==> config.mk <==
export PLATFORM = ihp-sg13g2
export DESIGN_NAME = alu_io_sequencer_flat
export DESIGN_NICKNAME = d
export VERILOG_FILES = /design/src/rtl/alu_io_sequencer_if.sv /design/src/rtl/alu_io_sequencer.sv /design/src/flat_wrapper.sv
export SDC_FILE = /design/constraint.sdc
export NUM_CORES = 1
export LEC_CHECK = 0
export BUFFER_PORTS_ARGS = -buffer_cell sg13g2_buf_2
export CAP_MARGIN = 10
export CORE_MARGIN = 20
export CORE_UTILIZATION = 50
export DETAILED_ROUTE_END_ITERATION = 8
export PLACE_DENSITY = 0.82
export SETUP_SLACK_MARGIN = 0.3
export SLEW_MARGIN = 40
export SYNTH_ARGS = -nofsm -noshare
export SYNTH_HDL_FRONTEND = slang
export SYNTH_SLANG_ARGS = --single-unit
==> constraint.sdc <==
create_clock -name clk -period 2.03 [get_ports clk]
set_input_delay 0.3045 -clock clk [delete_from_list [all_inputs] [get_ports clk]]
set_output_delay 0.3045 -clock clk [all_outputs]
set_load 0.05 [all_outputs]
==> src/rtl/alu_io_sequencer_if.sv <==
`default_nettype none
// ============================================================================
//  Module      : alu_io_sequencer_if
//  Description : Bundle of the request/response handshakes and the control-
//                unit / datapath bus signals of the ALU I/O sequencer.
//                slave  = the sequencer itself, master = its environment.
//  Revision    : 1.0  initial release
// ============================================================================
interface alu_io_sequencer_if #(
    parameter int WIDTH = 8
);
    // Requester side
    logic             req_valid;
    logic             req_ready;
    logic [1:0]       req_op;
    logic [WIDTH-1:0] req_a;
    logic [WIDTH-1:0] req_q;
    logic [WIDTH-1:0] req_m;
    logic             rsp_valid;
    logic             rsp_ready;
    logic [WIDTH-1:0] rsp_a;
    logic [WIDTH-1:0] rsp_q;
    logic             rsp_err;

    // Control unit / datapath side
    logic             BEGIN;
    logic [1:0]       op_code;
    logic             loadA_in;
    logic             loadQ_in;
    logic             loadM_in;
    logic             pushA_in;
    logic             pushQ_in;
    logic             END;
    logic [WIDTH-1:0] INBUS;
    logic [WIDTH-1:0] OUTBUS;
    logic             busy;

    modport slave (
        input  req_valid, req_op, req_a, req_q, req_m, rsp_ready,
        input  loadA_in, loadQ_in, loadM_in, pushA_in, pushQ_in, END, OUTBUS,
        output req_ready, rsp_valid, rsp_a, rsp_q, rsp_err,
        output BEGIN, op_code, INBUS, busy
    );

    modport master (
        output req_valid, req_op, req_a, req_q, req_m, rsp_ready,
        output loadA_in, loadQ_in, loadM_in, pushA_in, pushQ_in, END, OUTBUS,
        input  req_ready, rsp_valid, rsp_a, rsp_q, rsp_err,
        input  BEGIN, op_code, INBUS, busy
    );
endinterface
`default_nettype wire

==> src/rtl/alu_io_sequencer.sv <==
`default_nettype none
// ============================================================================
//  Module      : alu_io_sequencer
//  Description : Bus-side companion of the one-hot ALU control unit. Accepts
//                an operation request, pulses BEGIN, feeds operands onto
//                INBUS on the load strobes, captures OUTBUS after the push
//                strobes and returns the A/Q words to the requester.
//                Optional RUN watchdog: define ALU_IO_WATCHDOG_EN.
//  Revision    : 1.0  initial release
// ============================================================================
module alu_io_sequencer #(
    parameter int WIDTH       = 8,
    parameter int WDOG_CYCLES = 255
) (
    input  wire logic          clk,
    input  wire logic          reset,   // asynchronous, active low
    alu_io_sequencer_if.slave  bus
);

    typedef enum logic [1:0] {
        S_IDLE  = 2'd0,
        S_START = 2'd1,
        S_RUN   = 2'd2,
        S_RESP  = 2'd3
    } state_t;

    state_t           r_state;
    logic [1:0]       r_op_code;
    logic [WIDTH-1:0] r_a;
    logic [WIDTH-1:0] r_q;
    logic [WIDTH-1:0] r_m;
    logic [WIDTH-1:0] r_rsp_a;
    logic [WIDTH-1:0] r_rsp_q;
    logic             r_push_a_d;
    logic             r_push_q_d;
    logic [WIDTH-1:0] w_inbus;

`ifdef ALU_IO_WATCHDOG_EN
    localparam int C_WDOG_W = $clog2(WDOG_CYCLES + 1);
    logic [C_WDOG_W-1:0] r_wdog_cnt;
    logic                r_rsp_err;
`endif

    // Sequencer FSM: request accept, BEGIN pulse, RUN with result capture, response hold
    always_ff @(posedge clk or negedge reset) begin
        if (!reset) begin
            r_state    <= S_IDLE;
            r_op_code  <= 2'd0;
            r_a        <= '0;
            r_q        <= '0;
            r_m        <= '0;
            r_rsp_a    <= '0;
            r_rsp_q    <= '0;
            r_push_a_d <= 1'b0;
            r_push_q_d <= 1'b0;
`ifdef ALU_IO_WATCHDOG_EN
            r_wdog_cnt <= '0;
            r_rsp_err  <= 1'b0;
`endif
        end else begin
            // OUTBUS carries the pushed word one cycle after the push strobe
            r_push_a_d <= bus.pushA_in && (r_state == S_RUN);
            r_push_q_d <= bus.pushQ_in && (r_state == S_RUN);

            case (r_state)
                S_IDLE: begin
                    if (bus.req_valid) begin
                        r_op_code <= bus.req_op;
                        r_a       <= bus.req_a;
                        r_q       <= bus.req_q;
                        r_m       <= bus.req_m;
                        r_rsp_a   <= '0;
                        r_rsp_q   <= '0;
`ifdef ALU_IO_WATCHDOG_EN
                        r_rsp_err <= 1'b0;
`endif
                        r_state   <= S_START;
                    end
                end
                S_START: begin
`ifdef ALU_IO_WATCHDOG_EN
                    r_wdog_cnt <= '0;
`endif
                    r_state <= S_RUN;
                end
                S_RUN: begin
                    // The final capture coincides with END, so both share this edge
                    if (r_push_a_d) begin
                        r_rsp_a <= bus.OUTBUS;
                    end
                    if (r_push_q_d) begin
                        r_rsp_q <= bus.OUTBUS;
                    end
                    if (bus.END) begin
                        r_state <= S_RESP;
                    end
`ifdef ALU_IO_WATCHDOG_EN
                    else if (r_wdog_cnt == C_WDOG_W'(WDOG_CYCLES - 1)) begin
                        // Timeout discards any partial result
                        r_state   <= S_RESP;
                        r_rsp_err <= 1'b1;
                        r_rsp_a   <= '0;
                        r_rsp_q   <= '0;
                    end else begin
                        r_wdog_cnt <= r_wdog_cnt + C_WDOG_W'(1);
                    end
`endif
                end
                S_RESP: begin
                    if (bus.rsp_ready) begin
                        r_op_code <= 2'd0;
                        r_state   <= S_IDLE;
                    end
                end
                default: begin
                    r_state <= S_IDLE;
                end
            endcase
        end
    end

    // Operand mux: load strobes lead the datapath load edge, so this stays combinational
    always_comb begin
        w_inbus = '0;
        if (r_state == S_RUN) begin
            if (bus.loadA_in) begin
                w_inbus = r_a;
            end else if (bus.loadQ_in) begin
                w_inbus = r_q;
            end else if (bus.loadM_in) begin
                w_inbus = r_m;
            end
        end
    end

    assign bus.INBUS     = w_inbus;
    assign bus.req_ready = (r_state == S_IDLE);
    assign bus.busy      = (r_state != S_IDLE);
    assign bus.BEGIN     = (r_state == S_START);
    assign bus.rsp_valid = (r_state == S_RESP);
    assign bus.op_code   = r_op_code;
    assign bus.rsp_a     = r_rsp_a;
    assign bus.rsp_q     = r_rsp_q;

`ifdef ALU_IO_WATCHDOG_EN
    assign bus.rsp_err   = r_rsp_err;
`else
    // WDOG_CYCLES is a positive count, so this folds to a constant 0
    assign bus.rsp_err   = (WDOG_CYCLES < 0);
`endif

endmodule
`default_nettype wire

==> src/flat_wrapper.sv <==
// flat-port wrapper written by rule: the top's interface ports become plain ports
module alu_io_sequencer_flat 
#(
    parameter int WIDTH       = 8,
    parameter int WDOG_CYCLES = 255
)
  (clk, reset, bus_req_valid, bus_req_op, bus_req_a, bus_req_q, bus_req_m, bus_rsp_ready, bus_loadA_in, bus_loadQ_in, bus_loadM_in, bus_pushA_in, bus_pushQ_in, bus_END, bus_OUTBUS, bus_req_ready, bus_rsp_valid, bus_rsp_a, bus_rsp_q, bus_rsp_err, bus_BEGIN, bus_op_code, bus_INBUS, bus_busy);
  alu_io_sequencer_if #(.WIDTH(WIDTH)) bus_i ();
  input  wire logic clk;
  input  wire logic reset;
  input wire logic [$bits(bus_i.req_valid)-1:0] bus_req_valid;
  input wire logic [$bits(bus_i.req_op)-1:0] bus_req_op;
  input wire logic [$bits(bus_i.req_a)-1:0] bus_req_a;
  input wire logic [$bits(bus_i.req_q)-1:0] bus_req_q;
  input wire logic [$bits(bus_i.req_m)-1:0] bus_req_m;
  input wire logic [$bits(bus_i.rsp_ready)-1:0] bus_rsp_ready;
  input wire logic [$bits(bus_i.loadA_in)-1:0] bus_loadA_in;
  input wire logic [$bits(bus_i.loadQ_in)-1:0] bus_loadQ_in;
  input wire logic [$bits(bus_i.loadM_in)-1:0] bus_loadM_in;
  input wire logic [$bits(bus_i.pushA_in)-1:0] bus_pushA_in;
  input wire logic [$bits(bus_i.pushQ_in)-1:0] bus_pushQ_in;
  input wire logic [$bits(bus_i.END)-1:0] bus_END;
  input wire logic [$bits(bus_i.OUTBUS)-1:0] bus_OUTBUS;
  output wire logic [$bits(bus_i.req_ready)-1:0] bus_req_ready;
  output wire logic [$bits(bus_i.rsp_valid)-1:0] bus_rsp_valid;
  output wire logic [$bits(bus_i.rsp_a)-1:0] bus_rsp_a;
  output wire logic [$bits(bus_i.rsp_q)-1:0] bus_rsp_q;
  output wire logic [$bits(bus_i.rsp_err)-1:0] bus_rsp_err;
  output wire logic [$bits(bus_i.BEGIN)-1:0] bus_BEGIN;
  output wire logic [$bits(bus_i.op_code)-1:0] bus_op_code;
  output wire logic [$bits(bus_i.INBUS)-1:0] bus_INBUS;
  output wire logic [$bits(bus_i.busy)-1:0] bus_busy;
  assign bus_i.req_valid = bus_req_valid;
  assign bus_i.req_op = bus_req_op;
  assign bus_i.req_a = bus_req_a;
  assign bus_i.req_q = bus_req_q;
  assign bus_i.req_m = bus_req_m;
  assign bus_i.rsp_ready = bus_rsp_ready;
  assign bus_i.loadA_in = bus_loadA_in;
  assign bus_i.loadQ_in = bus_loadQ_in;
  assign bus_i.loadM_in = bus_loadM_in;
  assign bus_i.pushA_in = bus_pushA_in;
  assign bus_i.pushQ_in = bus_pushQ_in;
  assign bus_i.END = bus_END;
  assign bus_i.OUTBUS = bus_OUTBUS;
  assign bus_req_ready = bus_i.req_ready;
  assign bus_rsp_valid = bus_i.rsp_valid;
  assign bus_rsp_a = bus_i.rsp_a;
  assign bus_rsp_q = bus_i.rsp_q;
  assign bus_rsp_err = bus_i.rsp_err;
  assign bus_BEGIN = bus_i.BEGIN;
  assign bus_op_code = bus_i.op_code;
  assign bus_INBUS = bus_i.INBUS;
  assign bus_busy = bus_i.busy;
  alu_io_sequencer #(.WIDTH(WIDTH), .WDOG_CYCLES(WDOG_CYCLES)) u_core (.clk(clk), .reset(reset), .bus(bus_i));
endmodule
==> ihp-sg13g2_excerpts/config.mk <==
# Excerpt of ihp-sg13g2/config.mk
# The design's config.mk overrides what is set with ?=.
export DONT_USE_CELLS += \
sg13g2_lgcp_1 \
sg13g2_sighold \
sg13g2_slgcp_1 \
sg13g2_dfrbp_2
export IO_PLACER_V ?= Metal2
export IO_PLACER_H ?= Metal3
export MIN_ROUTING_LAYER    ?= Metal2
export MAX_ROUTING_LAYER    ?= Metal5
==> ihp-sg13g2_excerpts/tech.lef <==
# Excerpt of ihp-sg13g2/lef/sg13g2_tech.lef
LAYER Metal2
  TYPE ROUTING ;
  DIRECTION VERTICAL ;
  PITCH 0.48 ;
  WIDTH 0.20 ;
END Metal2
LAYER Metal3
  TYPE ROUTING ;
  DIRECTION HORIZONTAL ;
  PITCH 0.42 ;
  WIDTH 0.20 ;
END Metal3
LAYER Metal4
  TYPE ROUTING ;
  DIRECTION VERTICAL ;
  PITCH 0.48 ;
  WIDTH 0.20 ;
END Metal4
LAYER Metal5
  TYPE ROUTING ;
  DIRECTION HORIZONTAL ;
  PITCH 0.42 ;
  WIDTH 0.20 ;
END Metal5
# Excerpt of ihp-sg13g2/lef/sg13g2_stdcell.lef
SITE CoreSite
  CLASS CORE ;
  SIZE 0.48 BY 3.78 ;
END CoreSite
==> ihp-sg13g2_excerpts/setRC.tcl <==
# Excerpt of ihp-sg13g2/setRC.tcl
# kohm/um and pF/um, for estimates until the routed wires are extracted.
set_layer_rc -layer Metal2 -resistance 2.53519E-03 -capacitance 1.69121E-04
set_layer_rc -layer Metal3 -resistance 1.54329E-03 -capacitance 1.82832E-04
set_layer_rc -layer Metal4 -resistance 6.31424E-04 -capacitance 1.66454E-04
set_layer_rc -layer Metal5 -resistance 6.84051E-04 -capacitance 8.57431E-05
set_wire_rc -signal -resistance 2.07259E-03 -capacitance 1.73072E-04
set_wire_rc -clock -resistance 2.48603E-03 -capacitance 1.44812E-04
==> ihp-sg13g2_excerpts/cells.lib <==
/* Parts of the Liberty data used for synthesis and timing (excerpt, values as in the source). It
   holds, for a selection of cell families, the type with the most total area after synthesis of the
   first run. It also covers part of the worst setup path after synthesis of the first run. Delay
   tables are given for some arcs of that path. Further tables are examples, with their first few
   index points only. Everything else is left out. */
/* ihp-sg13g2/lib/sg13g2_stdcell_typ_1p20V_25C.lib */
library (sg13g2_stdcell_typ_1p20V_25C) {
  delay_model : table_lookup;
  capacitive_load_unit (1,pf);
  leakage_power_unit : "1pW";
  time_unit : "1ns";
  voltage_unit : "1V";
  input_threshold_pct_fall : 50;
  input_threshold_pct_rise : 50;
  nom_temperature : 25;
  nom_voltage : 1.2;
  output_threshold_pct_fall : 50;
  output_threshold_pct_rise : 50;
  slew_lower_threshold_pct_fall : 20;
  slew_lower_threshold_pct_rise : 20;
  slew_upper_threshold_pct_fall : 80;
  slew_upper_threshold_pct_rise : 80;
  operating_conditions (sg13g2_stdcell_typ_1p20V_25C) {
    process : 1;
    temperature : 25;
    voltage : 1.2;
  }
  lu_table_template (TIMING_DELAY_7x7ds1) {
    variable_1 : input_net_transition;
    variable_2 : total_output_net_capacitance;
  }
  power_lut_template (passive_POWER_7x1ds1) {
    variable_1 : input_transition_time;
  }
  cell (sg13g2_buf_1) {
    area : 7.2576;
    pin (X) {
      direction : "output";
      function : "A";
      timing () {
        related_pin : "A";
        timing_sense : positive_unate;
        timing_type : combinational;
        cell_fall (TIMING_DELAY_7x7ds1) {
          index_1 ("0.0186, 0.0966, 0.174, 0.3294, 0.6408, 1.263, 2.5074");
          index_2 ("0.001, 0.0234, 0.039, 0.0648, 0.108, 0.18, 0.3");
          values ( \
            "0.0526983, 0.107891, 0.142774, 0.200168, 0.296146, 0.455843, 0.722237", \
            "0.0854813, 0.142136, 0.177085, 0.234525, 0.330515, 0.491617, 0.756459", \
            "0.105421, 0.163464, 0.198522, 0.256115, 0.352066, 0.511884, 0.778005", \
            "0.132725, 0.194589, 0.229552, 0.287209, 0.383192, 0.54323, 0.809102", \
            "0.16867, 0.237272, 0.27227, 0.32979, 0.425438, 0.585066, 0.851331", \
            "0.212305, 0.292907, 0.329177, 0.387075, 0.482603, 0.641712, 0.908017", \
            "0.262584, 0.362418, 0.402889, 0.463657, 0.559591, 0.719389, 0.985341" \
          );
        }
      }
    }
    pin (A) {
      direction : "input";
      capacitance : 0.00226339;
    }
  }
  cell (sg13g2_buf_16) {
    area : 45.36;
    cell_leakage_power : 1385.39;
    pin (X) {
      direction : "output";
      function : "A";
    }
    pin (A) {
      direction : "input";
      capacitance : 0.0170499;
    }
  }
  cell (sg13g2_dfrbpq_1) {
    area : 48.9888;
    cell_leakage_power : 510.516;
    pin (Q) {
      direction : "output";
      function : "IQ";
    }
    pin (CLK) {
      direction : "input";
      capacitance : 0.00276968;
      internal_power () {
        rise_power (passive_POWER_7x1ds1) {
          index_1 ("0.0186, 0.0966");
          values ( \
            "0.0110468, 0.0106605" \
          );
        }
      }
    }
    pin (D) {
      direction : "input";
      capacitance : 0.00141962;
    }
    pin (RESET_B) {
      direction : "input";
      capacitance : 0.00508666;
    }
    ff (IQ,IQN) {
      clear : "RESET_B'";
      clocked_on : "CLK";
      next_state : "D";
    }
  }
  cell (sg13g2_mux2_1) {
    area : 18.144;
    cell_leakage_power : 246.339;
    pin (X) {
      direction : "output";
      function : "(!S*A0)+(S*A1)";
    }
    pin (A0) {
      direction : "input";
      capacitance : 0.00278055;
    }
    pin (A1) {
      direction : "input";
      capacitance : 0.00288461;
    }
    pin (S) {
      direction : "input";
      capacitance : 0.00505031;
    }
  }
  cell (sg13g2_nor2b_2) {
    area : 12.7008;
    pin (Y) {
      direction : "output";
      function : "!(A+!B_N)";
      timing () {
        related_pin : "A";
        timing_sense : negative_unate;
        timing_type : combinational;
        cell_rise (TIMING_DELAY_7x7ds1) {
          index_1 ("0.0186, 0.0966, 0.174, 0.3294, 0.6408, 1.263, 2.5074");
          index_2 ("0.001, 0.0468, 0.078, 0.1296, 0.216, 0.36, 0.6");
          values ( \
            "0.0307219, 0.166918, 0.257092, 0.405377, 0.653767, 1.06762, 1.75655", \
            "0.0513053, 0.202243, 0.292557, 0.441398, 0.690123, 1.10406, 1.79484", \
            "0.0617032, 0.235822, 0.327424, 0.476224, 0.724669, 1.13937, 1.82792", \
            "0.0761514, 0.293664, 0.394833, 0.548381, 0.797729, 1.21153, 1.90119", \
            "0.0947806, 0.380969, 0.505954, 0.681406, 0.944173, 1.36145, 2.05083", \
            "0.118572, 0.500238, 0.662401, 0.883606, 1.19224, 1.64553, 2.34493", \
            "0.148311, 0.654464, 0.874507, 1.16672, 1.56439, 2.11179, 2.89584" \
          );
        }
      }
    }
    pin (A) {
      direction : "input";
      capacitance : 0.00567165;
    }
    pin (B_N) {
      direction : "input";
      capacitance : 0.00268047;
    }
  }
}
After elaboration in Yosys (flattened, before gate mapping)
Index checks and enable logic that the tools add are counted.
Widths: inputs -> output; s select.
{"block": "word_totals", "reg_bits": 46, "latch_bits": 0, "ram_bits": 0, "romBits": 0, "input_bits": 44, "n_memories": 0}
{"block": "classes", "n_addsub": 0, "multipliers": 0, "n_div": 0, "magnitude_cmp": 0, "n_eq_ne": 8, "shift": 0, "muxes": 15, "bitwise_logic": 0, "n_reduce_logical": 11}
{"op": "$mux 8", "count": 7}
{"op": "$pmux 8 s2", "count": 2}
{"op": "$reduce_and 3->1", "count": 4}
{"op": "$mux 2", "count": 4}
{"op": "$pmux 2 s4", "count": 1}
{"op": "$ne 2x2->1 const B", "count": 3}
{"op": "$reduce_bool 2->1", "count": 3}
{"op": "$eq 2x2->1 const B", "count": 2}
{"op": "$ne 2x1->1 const B", "count": 2}
{"op": "$pmux 2 s2", "count": 1}
{"op": "$eq 2x1->1 const B", "count": 1}
{"op": "$logic_and 1x1->1", "count": 2}
{"op": "$logic_not 2->1", "count": 1}
{"op": "$reduce_and 2->1", "count": 1}

Longest topological paths before layout
Gate-level depths: netlist of the first run.
{"block": "logic_depth", "word_depth": 4, "ltp_mapped": 6}

Least setup slack after synthesis of the first run
No wires, ideal clock.
{"block": "synth_path", "path_type": "input port to output port", "from": "input bus_loadQ_in", "to": "output bus_INBUS[6]", "arrival_time_ps": 1169, "t_required_ps": 1725, "setup_slack_ps": 557, "path_stages": 4, "path_cell_list": "buf_1 -> nor2b_2 -> a221oi_1 -> nor3_1"}
{"block": "synth_between", "elab_chain_len": 3}
{"element": "start, declared", "line": "flat_wrapper.sv:18", "rtl": "input wire logic [$bits(bus_i.loadQ_in)-1:0] bus_loadQ_in;"}
{"element": "$mux 8", "line": "alu_io_sequencer.sv:128", "rtl": "end else if (bus.loadQ_in) begin"}
{"element": "$mux 8", "line": "alu_io_sequencer.sv:126", "rtl": "if (bus.loadA_in) begin"}
{"element": "$mux 8", "line": "alu_io_sequencer.sv:125", "rtl": "if (r_state == S_RUN) begin"}
{"element": "end, declared", "line": "flat_wrapper.sv:31", "rtl": "output wire logic [$bits(bus_i.INBUS)-1:0] bus_INBUS;"}
Every way passes these cells.

Final worst setup path of the first run
{"block": "layout_path", "from": "input bus_loadQ_in", "to": "output bus_INBUS[4]"}
Same word-level chain as after synthesis.

Use of the excerpt's cells after synthesis of the first run
{"lib_cell": "dfrbpq_1", "count": 46, "area_um2": 2253.5}
{"lib_cell": "mux2_1", "count": 42, "area_um2": 762.0}
{"lib_cell": "buf_16", "count": 3, "area_um2": 136.1}
{"lib_cell": "nor2b_2", "count": 2, "area_um2": 25.4}
{"lib_cell": "buf_1", "count": 3, "area_um2": 21.8}
{"lib_cell": "types not in the excerpt (15)", "count": 58, "area_um2": 606.0}
{"lib_cell": "total", "count": 154, "area_um2": 3804.8}

Slew, load and delay along the worst setup path after synthesis of the first run
No wires, ideal clock.
{"block": "synth_launch", "path_type": "input port to output port", "port_arrival_ns": 0.3045}
{"lib_cell": "buf_1", "arc": "A -> X", "edges": "fall -> fall", "in_slew_ns": 0.0000, "fanout": 9, "output_load_pF": 0.0294, "arc_delay_ns": 0.1132, "t_out_ns": 0.4178}
{"lib_cell": "nor2b_2", "arc": "A -> Y", "edges": "fall -> rise", "in_slew_ns": 0.0977, "fanout": 8, "output_load_pF": 0.0233, "arc_delay_ns": 0.1252, "t_out_ns": 0.5430}
{"lib_cell": "a221oi_1", "arc": "B1 -> Y", "edges": "rise -> fall", "in_slew_ns": 0.1218, "fanout": 1, "output_load_pF": 0.0030, "arc_delay_ns": 0.0940, "t_out_ns": 0.6369}
{"lib_cell": "nor3_1", "arc": "A -> Y", "edges": "fall -> rise", "in_slew_ns": 0.0840, "fanout": 1, "output_load_pF": 0.0500, "arc_delay_ns": 0.5318, "t_out_ns": 1.1687}
{"block": "synth_capture", "arrival_time_ns": 1.1687, "t_required_ns": 1.7255, "setup_slack_ns": 0.5568}

==> impl_metrics.ini, run 1 <==
[pwr]
p_int_mw = 2.499
p_comb_share_pct = 34.7
leakagePower_nw = 201.3
peakVddDrop_uv = 4464
switchingPower_mw = 1.028
swShare_pct = 29.14
clkPwrFrac_pct = 10.0
pwr-share-seq_pct = 55.3
power_mw = 3.527
powerDensity_nw_per_um2 = 785.4

[logic_synthesis]
synth_cells = 154
synth_nets = 198
yosysUniqueCellTypes = 20
yosysWarnings = 1
synth_area_per_cell_sq_um = 24.71
ys_seq_elements = 46
synth_seq_area_share_pct = 59.23
synth_area_sq_um = 3805

[routing]
avgRoutedWirePerCell_um = 28.11
dr.pass1.iters = 4
viasPerCell = 5.627
routed_wirelength_mm = 6.860
antenna_left = 0
drc = 0
vias = 1373
drt_iter0_drc = 66

[sta]
worst_clock_skew_ns = 0.003852
hold_violations = 0
finalSetupTns_ns = 0
rsz0062_at_grt = false
drv_fanout = 0
fin_ws_ns = 0.5887
slew_headroom_pct = 89.83
fin_crit_sh_pct = 71.00
final_max_slew_viol_count = 0
worst_pin_slew_ns = 0.2551
fin_crit_ns = 1.441
setup-violations-final = 0
fmax_ghz = 0.6938

[cells_and_area]
register_area_sq_um = 2253
syn_to_final_growth_pct = 18.03
multi_input_area_sq_um = 1299
diodes = 0
nFillCells = 359
final_util_pct = 62.15
finalNonFillerCells = 244
fin_nets = 288
layout-drive-gt1-share_pct = 35.25

[critical_path]
worstSetupStartpointType = input pin
path_max_fanout = 8
crit_required_ns = 1.73
crit_path_top_delay_cell = nor2b_2
crit_type = in -> out
slowest_delay_ns = 0.18
cp_common_cell = buf_2
crit_chain = buf_2 -> buf_1 -> nor2b_2 -> a221oi_1 -> nor3_1 -> buf_2
cp.arrival_ns = 1.14
cp-end-kind = output pin

[floorplan]
die_x_um = 127.2
initial_core_util_pct = 52.66
io_pins = 75
core_area_sq_um = 7225
rows = 22
die-area_sq_um = 16190
taps = 0
die_y_um = 127.2

[clock_network]
cts_made_buffers = 9
tritoncts = done
clkSinkCount = 46
clock_latency_ns = 0.22
htree_levels = 3
clk_pin_slew_worst_paths_ns = 0.04
cts_resized = 0
postCtsSetupRepairBufs = 0
root_buffer = buf_4
clk_path_buf_depth = 2
holdBufCountCts = 0

[global_route]
grt_pass1_vias = 1512
antenna_found_initial = 0
grt_max_degree = 9
grt_util_all_layers_pct = 6.003
grt-ovfl-total = 0
grt_pass1_wl_mm = 10.32

[job]
cap_violations = 0

[placed_design]
place_congestion = 0.5512
portBuffers = 73
dp_hpwl_mm = 5.674
preCtsSetupSlack_ns = 0.6251
dp.cells = 233

[outcome]
status = finished, final reports clean

[min_path]
hold_path_class = in -> reg
power groups by stage:
| stage | combinational, mW | sequential, mW | clock [mW] |
|---|---|---|---|
| after global routing | 1.31 | 1.99 | 0.393 |
| after global placement | 1.22 | 1.97 | 0 |
| final | 1.23 | 1.95 | 0.351 |
| after detailed placement | 1.24 | 1.97 | 0 |
| after floorplan | 0.777 | 2.18 | 0 |
| after CTS | 1.24 | 1.96 | 0.363 |
cell families after synthesis:
kind of cell / Yosys count / share of synthesized area [%]
AND/OR/NAND/NOR: 41 / 9.919
multiplexers: 42 / 20.03
buffers and inverters: 12 / 6.438
flip-flops: 46 / 59.23
other: 1 / 0.1907
AO/OA/AOI/OAI: 12 / 4.196
final timing paths:
check / start / endpoint / slack [ns] / cells after the start
setup / recovery: bus_loadQ_in / bus_INBUS[4] / 0.59 / 6
hold / removal: bus_pushA_in / u_core.r_push_a_d$_DFF_PN0_ / 0.22 / 2
setup reg to reg: u_core.r_state[1]$_DFFE_PN0P_ / u_core.bus.rsp_q[1]$_DFFE_PN0P_ / 0.98 / 4
hold reg to reg: u_core.bus.rsp_a[6]$_DFFE_PN0P_ / u_core.bus.rsp_a[6]$_DFFE_PN0P_ / 0.32 / 1
max in group asynchronous: reset / u_core.r_a[2]$_DFFE_PN0P_ / 1.28 / 3
min in group asynchronous: reset / u_core.bus.rsp_a[3]$_DFFE_PN0P_ / 0.28 / 1
metal layers:
layer   vias up  GRT usage (%)  routed length (um)
Metal4        0              0                  47
Metal1      756              -                   -
Metal5        -              0                   0
Metal2      609          14.04                3434
Metal3        8          10.39                3378
cells in the final DEF, fill, tap and decap left out:
cell       n
nor3_1     8
buf_1     16
nand3_1    1
nand2_2    1
a221oi_1   8
buf_4      9
nand2b_1   2
dfrbpq_1  46
nor2b_2    2
nor2_2     1
nand2_1    3
inv_1      4
buf_2     73
and2_1    13
mux2_1    42
tielo      1
a21o_1     2
o21ai_1    2
nor2b_1   10
registers in the layout, summed over array words and instances (netlist names):
name / count
u_core.r_m: 8
u_core.r_push_q_d: 1
u_core.bus.rsp_q: 8
u_core.r_state: 2
u_core.r_push_a_d: 1
u_core.r_q: 8
u_core.r_a: 8
u_core.bus.rsp_a: 8
u_core.bus.op_code: 2
critical path: cells and delay by family:
kind	cells	cell delay (ns)
AO/OA/AOI/OAI	1	0.12
AND/OR/NAND/NOR	2	0.32
buffers and inverters	3	0.39
synth_stat cells:
master	number	share of area (%)
buf_4	2	0.76
nor2b_1	10	2.4
nand2_2	1	0.29
mux2_1	42	20
and2_1	13	3.1
nand3_1	1	0.24
nor2b_2	2	0.67
dfrbpq_1	46	59
nand2_1	3	0.57
o21ai_1	2	0.48
a221oi_1	8	3.1
buf_8	2	1.2
tielo	1	0.19
buf_1	3	0.57
nor2_2	1	0.29
nand2b_1	2	0.48
nor3_1	8	1.9
inv_1	2	0.29
buf_16	3	3.6
a21o_1	2	0.67
layout make-up:
class / count / share of cell area, %
Sequential cell: 46 / 50.18
Inverter: 2 / 0.2424
Tie cell: 1 / 0.1616
Timing Repair Buffer: 89 / 17.33
Multi-Input combinational cell: 95 / 28.93
Clock inverter: 2 / 0.2424
Clock buffer: 9 / 2.909
through the flow:
step / hold WS, ns / cell area, sq um
2_1_floorplan: 0.2992 / 3805
3_3_place_gp: 0.3103 / 4349
6_report: 0.2247 / 4491
4_1_cts: 0.2140 / 4491
3_5_place_dp: 0.3104 / 4349
5_1_grt: 0.1989 / 4491
No activity file was read; power rests on OpenSTA's default activity.
==> run 2: changes to the inputs <==
- CORE_UTILIZATION: 50 -> 46
- PLACE_DENSITY: 0.82 -> 0.79
- clock period: 2.03 -> 1.2 ns (I/O delays scaled with it)
==> run 2 against run 1 <==
Register-to-register slack lost 0.77 ns; clock skew shrank 0.00053 ns; critical path depth shrank 2; sequential power grew 69%; sequential share of layout area shrank 5.7 points; non-clock buffer count grew 19; clock power grew 89%; worst hold slack lost 0.13 ns; global-route usage is essentially flat; combinational power grew 120%; count of clock-buffer cells in the layout grew 5; via count grew 7.2%.
==> impl_metrics.ini, run 2 (same netlist as run 1, synthesis figures left out) <==
[floorplan]
die_x_um = 130.9
rows = 23
initial_core_util_pct = 48.24
core_area_sq_um = 7887
die_y_um = 130.9
die-area_sq_um = 17150
taps = 0
io_pins = 75

[sta]
final_max_slew_viol_count = 0
slew_headroom_pct = 91.30
drv_fanout = 0
hold_violations = 0
fin_crit_ns = 1.040
setup-violations-final = 0
worst_clock_skew_ns = 0.003325
finalSetupTns_ns = 0
fmax_ghz = 0.9613
fin_crit_sh_pct = 86.69
worst_pin_slew_ns = 0.2180
rsz0062_at_grt = true

[pwr]
clkPwrFrac_pct = 10.0
leakagePower_nw = 219.8
swShare_pct = 28.86
peakVddDrop_uv = 9093
p_comb_share_pct = 40.4
powerDensity_nw_per_um2 = 1311
pwr-share-seq_pct = 49.7
switchingPower_mw = 1.918
p_int_mw = 4.726

[job]
cap_violations = 0

[routing]
avgRoutedWirePerCell_um = 27.87
antenna_left = 0
drt_iter0_drc = 64
metal2Wirelength_mm = 3.896
viasPerCell = 5.493
metal3_length_mm = 3.451
dr.pass1.iters = 4
drc = 0
maxUsedRoutingLayer = Metal4
wl_metal4_um = 123
vias = 1472
routed_wirelength_mm = 7.470

[critical_path]
crit_path_top_delay_cell = dfrbpq_2
cp_common_cell = buf_8
worstSetupStartpointType = register
path_delay_family = buffers and inverters
cp-end-kind = output pin
critical_path.endpoint = bus_INBUS[3]
r2r_start = u_core.r_state[1]$_DFFE_PN0P_
path_max_fanout = 8
crit_chain = nand2b_1 -> buf_8 -> nor3_2 -> buf_8
cp.arrival_ns = 0.86
slowest_delay_ns = 0.19
r2r_cells = 6
crit_required_ns = 1.02
path_buf_inv = 2
crit_cells = 4
crit_start = u_core.r_state[0]$_DFFE_PN0P_
crit_type = reg -> out
r2r-end = u_core.r_a[7]$_DFFE_PN0P_
rrSetupSlack_ns = 0.21

[clock_network]
holdBufCountCts = 0
clock_latency_ns = 0.22
clkSinkCount = 46
tritoncts = done
clk_pin_slew_worst_paths_ns = 0.05
root_buffer = buf_4
htree_levels = 3
cts_made_buffers = 9
clk_path_buf_depth = 2

[placed_design]
portBuffers = 73
dp_hpwl_mm = 5.622
place_congestion = 0.5668

[min_path]
hold_path_class = in -> reg
min_from = bus_pushA_in
whs_path_depth = 2

[cells_and_area]
nFillCells = 381
layout-drive-gt1-share_pct = 41.79
syn_to_final_growth_pct = 33.24
diodes = 0
final_util_pct = 64.27
multi_input_area_sq_um = 1366
final_common_cell = buf_2
register_area_sq_um = 2257
fin_nets = 307
layout_common_cells = 64 x buf_2, 44 x dfrbpq_1, 42 x mux2_1, 29 x buf_1, 19 x buf_8

[outcome]
status = finished, final reports clean

[global_route]
grt_pass1_wl_mm = 11.22
grt_max_degree = 9
grt_util_all_layers_pct = 6.047
grt_pass1_vias = 1627
grt-ovfl-total = 0
antenna_found_initial = 0
==> run 2: cell types whose count changed in the layout (fill, tap and decap cells not counted), moves of 2 or more <==
cell,delta
buf_2,-9
a21o_1,-2
dfrbpq_1,-2
dfrbpq_2,+2
buf_1,+13
a21o_2,+2
buf_8,+19
nor3_2,+8
nor3_1,-8
==> run 2: power groups by stage <==
| stage | clock network (mW) | registers [mW] | logic [mW] |
|---|---|---|---|
| after global routing | 0.733 | 3.36 | 2.82 |
| after CTS | 0.680 | 3.31 | 2.63 |
| final | 0.662 | 3.30 | 2.68 |
| after detailed placement | 0 | 3.34 | 2.16 |
| after global placement | 0 | 3.34 | 2.13 |
| after floorplan | 0 | 3.69 | 1.36 |
==> run 2: through the flow <==
step	hold WS (ns)	total power [mW]	cells	cell area, sq um	setup slack, ns
floorplan	0.2665	5.042	154	3866	0.1728
global placement	0.3093	5.465	236	4436	0.1903
detailed placement	0.3107	5.499	236	4436	0.1760
CTS	0.09162	6.619	261	4999	0.1419
global route	0.07753	6.915	268	5069	0.09542
finish	0.09867	6.644	268	5069	0.1597
==> run 2: how the worst min path moves through the flow <==
stage                                      end  slack (ns)
6_report           u_core.r_push_a_d$_DFF_PN0_         0.1
5_1_grt            u_core.r_push_q_d$_DFF_PN0_        0.08
4_1_cts            u_core.r_push_a_d$_DFF_PN0_        0.09
3_5_place_dp         u_core.r_m[1]$_DFFE_PN0P_        0.31
3_3_place_gp   u_core.bus.rsp_a[2]$_DFFE_PN0P_        0.31
2_1_floorplan      u_core.r_push_a_d$_DFF_PN0_        0.27
==> run 2: timing repair <==
item | 4_1_cts | 5_1_grt
setup buffers | 9 | 7
pin swaps | 3 | 9
resized for setup | 47 | 4
endpoints found under the setup margin | 49 | 54
hold endpoints to repair | 0 | 0
==> run 2: routing by layer <==
layer	vias up	track usage, %
Metal5	-	0
Metal4	0	0
Metal3	16	9.859
Metal2	652	14.96
Metal1	804	-
==> run 2: cell type report <==
cell class | instances | area share (%)
clock buffers | 14 | 3.293
tie cells | 1 | 0.1432
repair buffers | 108 | 24.62
inverters | 2 | 0.2505
clock inverters | 2 | 0.2147
flip-flops and latches | 46 | 44.52
multi-input cells | 95 | 26.95
==> run 2: worst register-to-register path: cells and delay by family (launching register included) <==
family,cells,stage delay [ns]
muxes,1,0.13
buffers and inverters,3,0.29
and+or+nand+nor,2,0.26
DFF,1,0.20
==> run 3: changes to the inputs <==
- PLACE_DENSITY: 0.79 -> 0.77
==> run 3 against run 2 <==
Design area down 1.7%; critical endpoint is now bus_INBUS[6]; combinational power down 3%; largest power group unchanged; clock power down 1%; global-route usage about the same; highest routed layer unchanged; largest cell class unchanged; routed wire length down 1.9%.
==> impl_metrics.ini, run 3 (same netlist as run 1, synthesis figures left out) <==
[outcome]
status = finished, final reports clean

[cells_and_area]
final_util_pct = 63.19
final_common_cell = buf_2
nFillCells = 397
diodes = 0
syn_to_final_growth_pct = 31.00
fin_nets = 300
layout_common_cells = 62 x buf_2, 42 x mux2_1, 42 x dfrbpq_1, 23 x buf_1, 18 x buf_8
layout-drive-gt1-share_pct = 42.91

[critical_path]
cp-end-kind = output pin
crit_required_ns = 1.02
worstSetupStartpointType = register
cp.arrival_ns = 0.87
crit_type = reg -> out
path_max_fanout = 8

[sta]
fin_crit_sh_pct = 87.20
slew_headroom_pct = 91.51
fin_crit_ns = 1.046
rsz0062_at_grt = true
worst_pin_slew_ns = 0.2129
worst_clock_skew_ns = 0.004158
setup-violations-final = 0
hold_violations = 0
drv_fanout = 0
finalSetupTns_ns = 0
final_max_slew_viol_count = 0
fmax_ghz = 0.9556

[clock_network]
clkSinkCount = 46
clock_latency_ns = 0.23
clk_path_buf_depth = 2
cts_made_buffers = 9
tritoncts = done
holdBufCountCts = 0
root_buffer = buf_4
clk_pin_slew_worst_paths_ns = 0.04
htree_levels = 3

[routing]
viasPerCell = 5.494
routed_wirelength_mm = 7.325
avgRoutedWirePerCell_um = 28.07
drc = 0
drt_iter0_drc = 40
antenna_left = 0
dr.pass1.iters = 4
vias = 1434

[global_route]
grt-ovfl-total = 0
grt_pass1_vias = 1641
grt_pass1_wl_mm = 11.15
grt_max_degree = 9
grt_util_all_layers_pct = 6.064
antenna_found_initial = 0

[pwr]
swShare_pct = 28.70
p_int_mw = 4.668
peakVddDrop_uv = 10860
pwr-share-seq_pct = 50.4
leakagePower_nw = 220.2
switchingPower_mw = 1.879
clkPwrFrac_pct = 10.0
p_comb_share_pct = 39.6
powerDensity_nw_per_um2 = 1314
power_mw = 6.547

[placed_design]
dp_hpwl_mm = 5.550
portBuffers = 73
place_congestion = 0.5595

[floorplan]
initial_core_util_pct = 48.24
die_x_um = 130.9
rows = 23
taps = 0
die-area_sq_um = 17150
core_area_sq_um = 7887
io_pins = 75
die_y_um = 130.9

[job]
cap_violations = 0

[min_path]
hold_path_class = in -> reg
[run 3: cell count changes in the layout (fill, tap and decap cells not counted)]
cell | before | now
dfrbpq_2 | 2 | 4
and2_2 | 1 | 0
dfrbpq_1 | 44 | 42
buf_2 | 64 | 62
buf_16 | 1 | 0
buf_1 | 29 | 23
buf_8 | 19 | 18
buf_4 | 9 | 12
and2_1 | 12 | 13
[run 3: area by class of cell]
cell class | instances | area (sq um) | share of cell area, %
Clock buffer | 14 | 166.9 | 3.349
Tie cell | 1 | 7.258 | 0.1456
Inverter | 2 | 12.70 | 0.2548
Multi-Input combinational cell | 95 | 1364 | 27.38
Timing Repair Buffer | 101 | 1161 | 23.30
Sequential cell | 46 | 2261 | 45.36
Clock inverter | 2 | 10.89 | 0.2184
[run 3: worst max-delay path, stage by stage, from the launching register on]
cell      delay, ns
dfrbpq_2       0.19
nand2b_1       0.10
buf_8          0.11
nor3_2         0.12
buf_8          0.13
[run 3: metal layers]
metal   global-route usage, %  wire (um)  share of wire [%]  up-vias
Metal5                      0          0                  0        -
Metal4                      0         53               0.72        0
Metal3                  10.57       3570                 49        7
Metal2                  14.09       3701                 51      644
Metal1                      -          -                  -      783
[run 3: what timing repair did]
action                     CTS  global route
gates cloned                 0             0
setup endpoints to repair   51            53
gates resized for setup     39             5
setup buffers                7             2
pin swaps                    4             5
[run 3: final timing paths]
check                                                 from                               to  slack, ns  cells past startpoint
hold / removal                                bus_pushQ_in      u_core.r_push_q_d$_DFF_PN0_        0.1                      2
max in group asynchronous                            reset  u_core.bus.rsp_a[4]$_DFFE_PN0P_       0.64                      3
hold reg to reg            u_core.bus.rsp_q[5]$_DFFE_PN0P_  u_core.bus.rsp_q[5]$_DFFE_PN0P_       0.32                      1
min in group asynchronous                            reset  u_core.bus.rsp_a[1]$_DFFE_PN0P_       0.20                      1
setup reg to reg             u_core.r_state[1]$_DFFE_PN0P_        u_core.r_m[0]$_DFFE_PN0P_       0.25                      6
setup / recovery             u_core.r_state[0]$_DFFE_PN0P_                     bus_INBUS[6]       0.15                      4
[run 3: power groups by stage]
stage                     Sequential, mW  Combinational, mW  Clock [mW]
after floorplan                     3.69               1.36           0
after global placement              3.34               2.14           0
after detailed placement            3.32               2.18           0
after CTS                           3.30               2.55       0.686
after global routing                3.36               2.74       0.739
final                               3.30               2.59       0.655
[run 3: through the flow]
| step | area [sq um] | cells | hold WS (ns) | worst slack [ns] |
|---|---|---|---|---|
| CTS | 4946 | 259 | 0.08121 | 0.1265 |
| floorplan | 3866 | 154 | 0.2665 | 0.1728 |
| detailed placement | 4456 | 236 | 0.3099 | 0.1587 |
| global placement | 4456 | 236 | 0.3109 | 0.1820 |
| finish | 4984 | 261 | 0.09875 | 0.1536 |
| global route | 4984 | 261 | 0.06940 | 0.09790 |
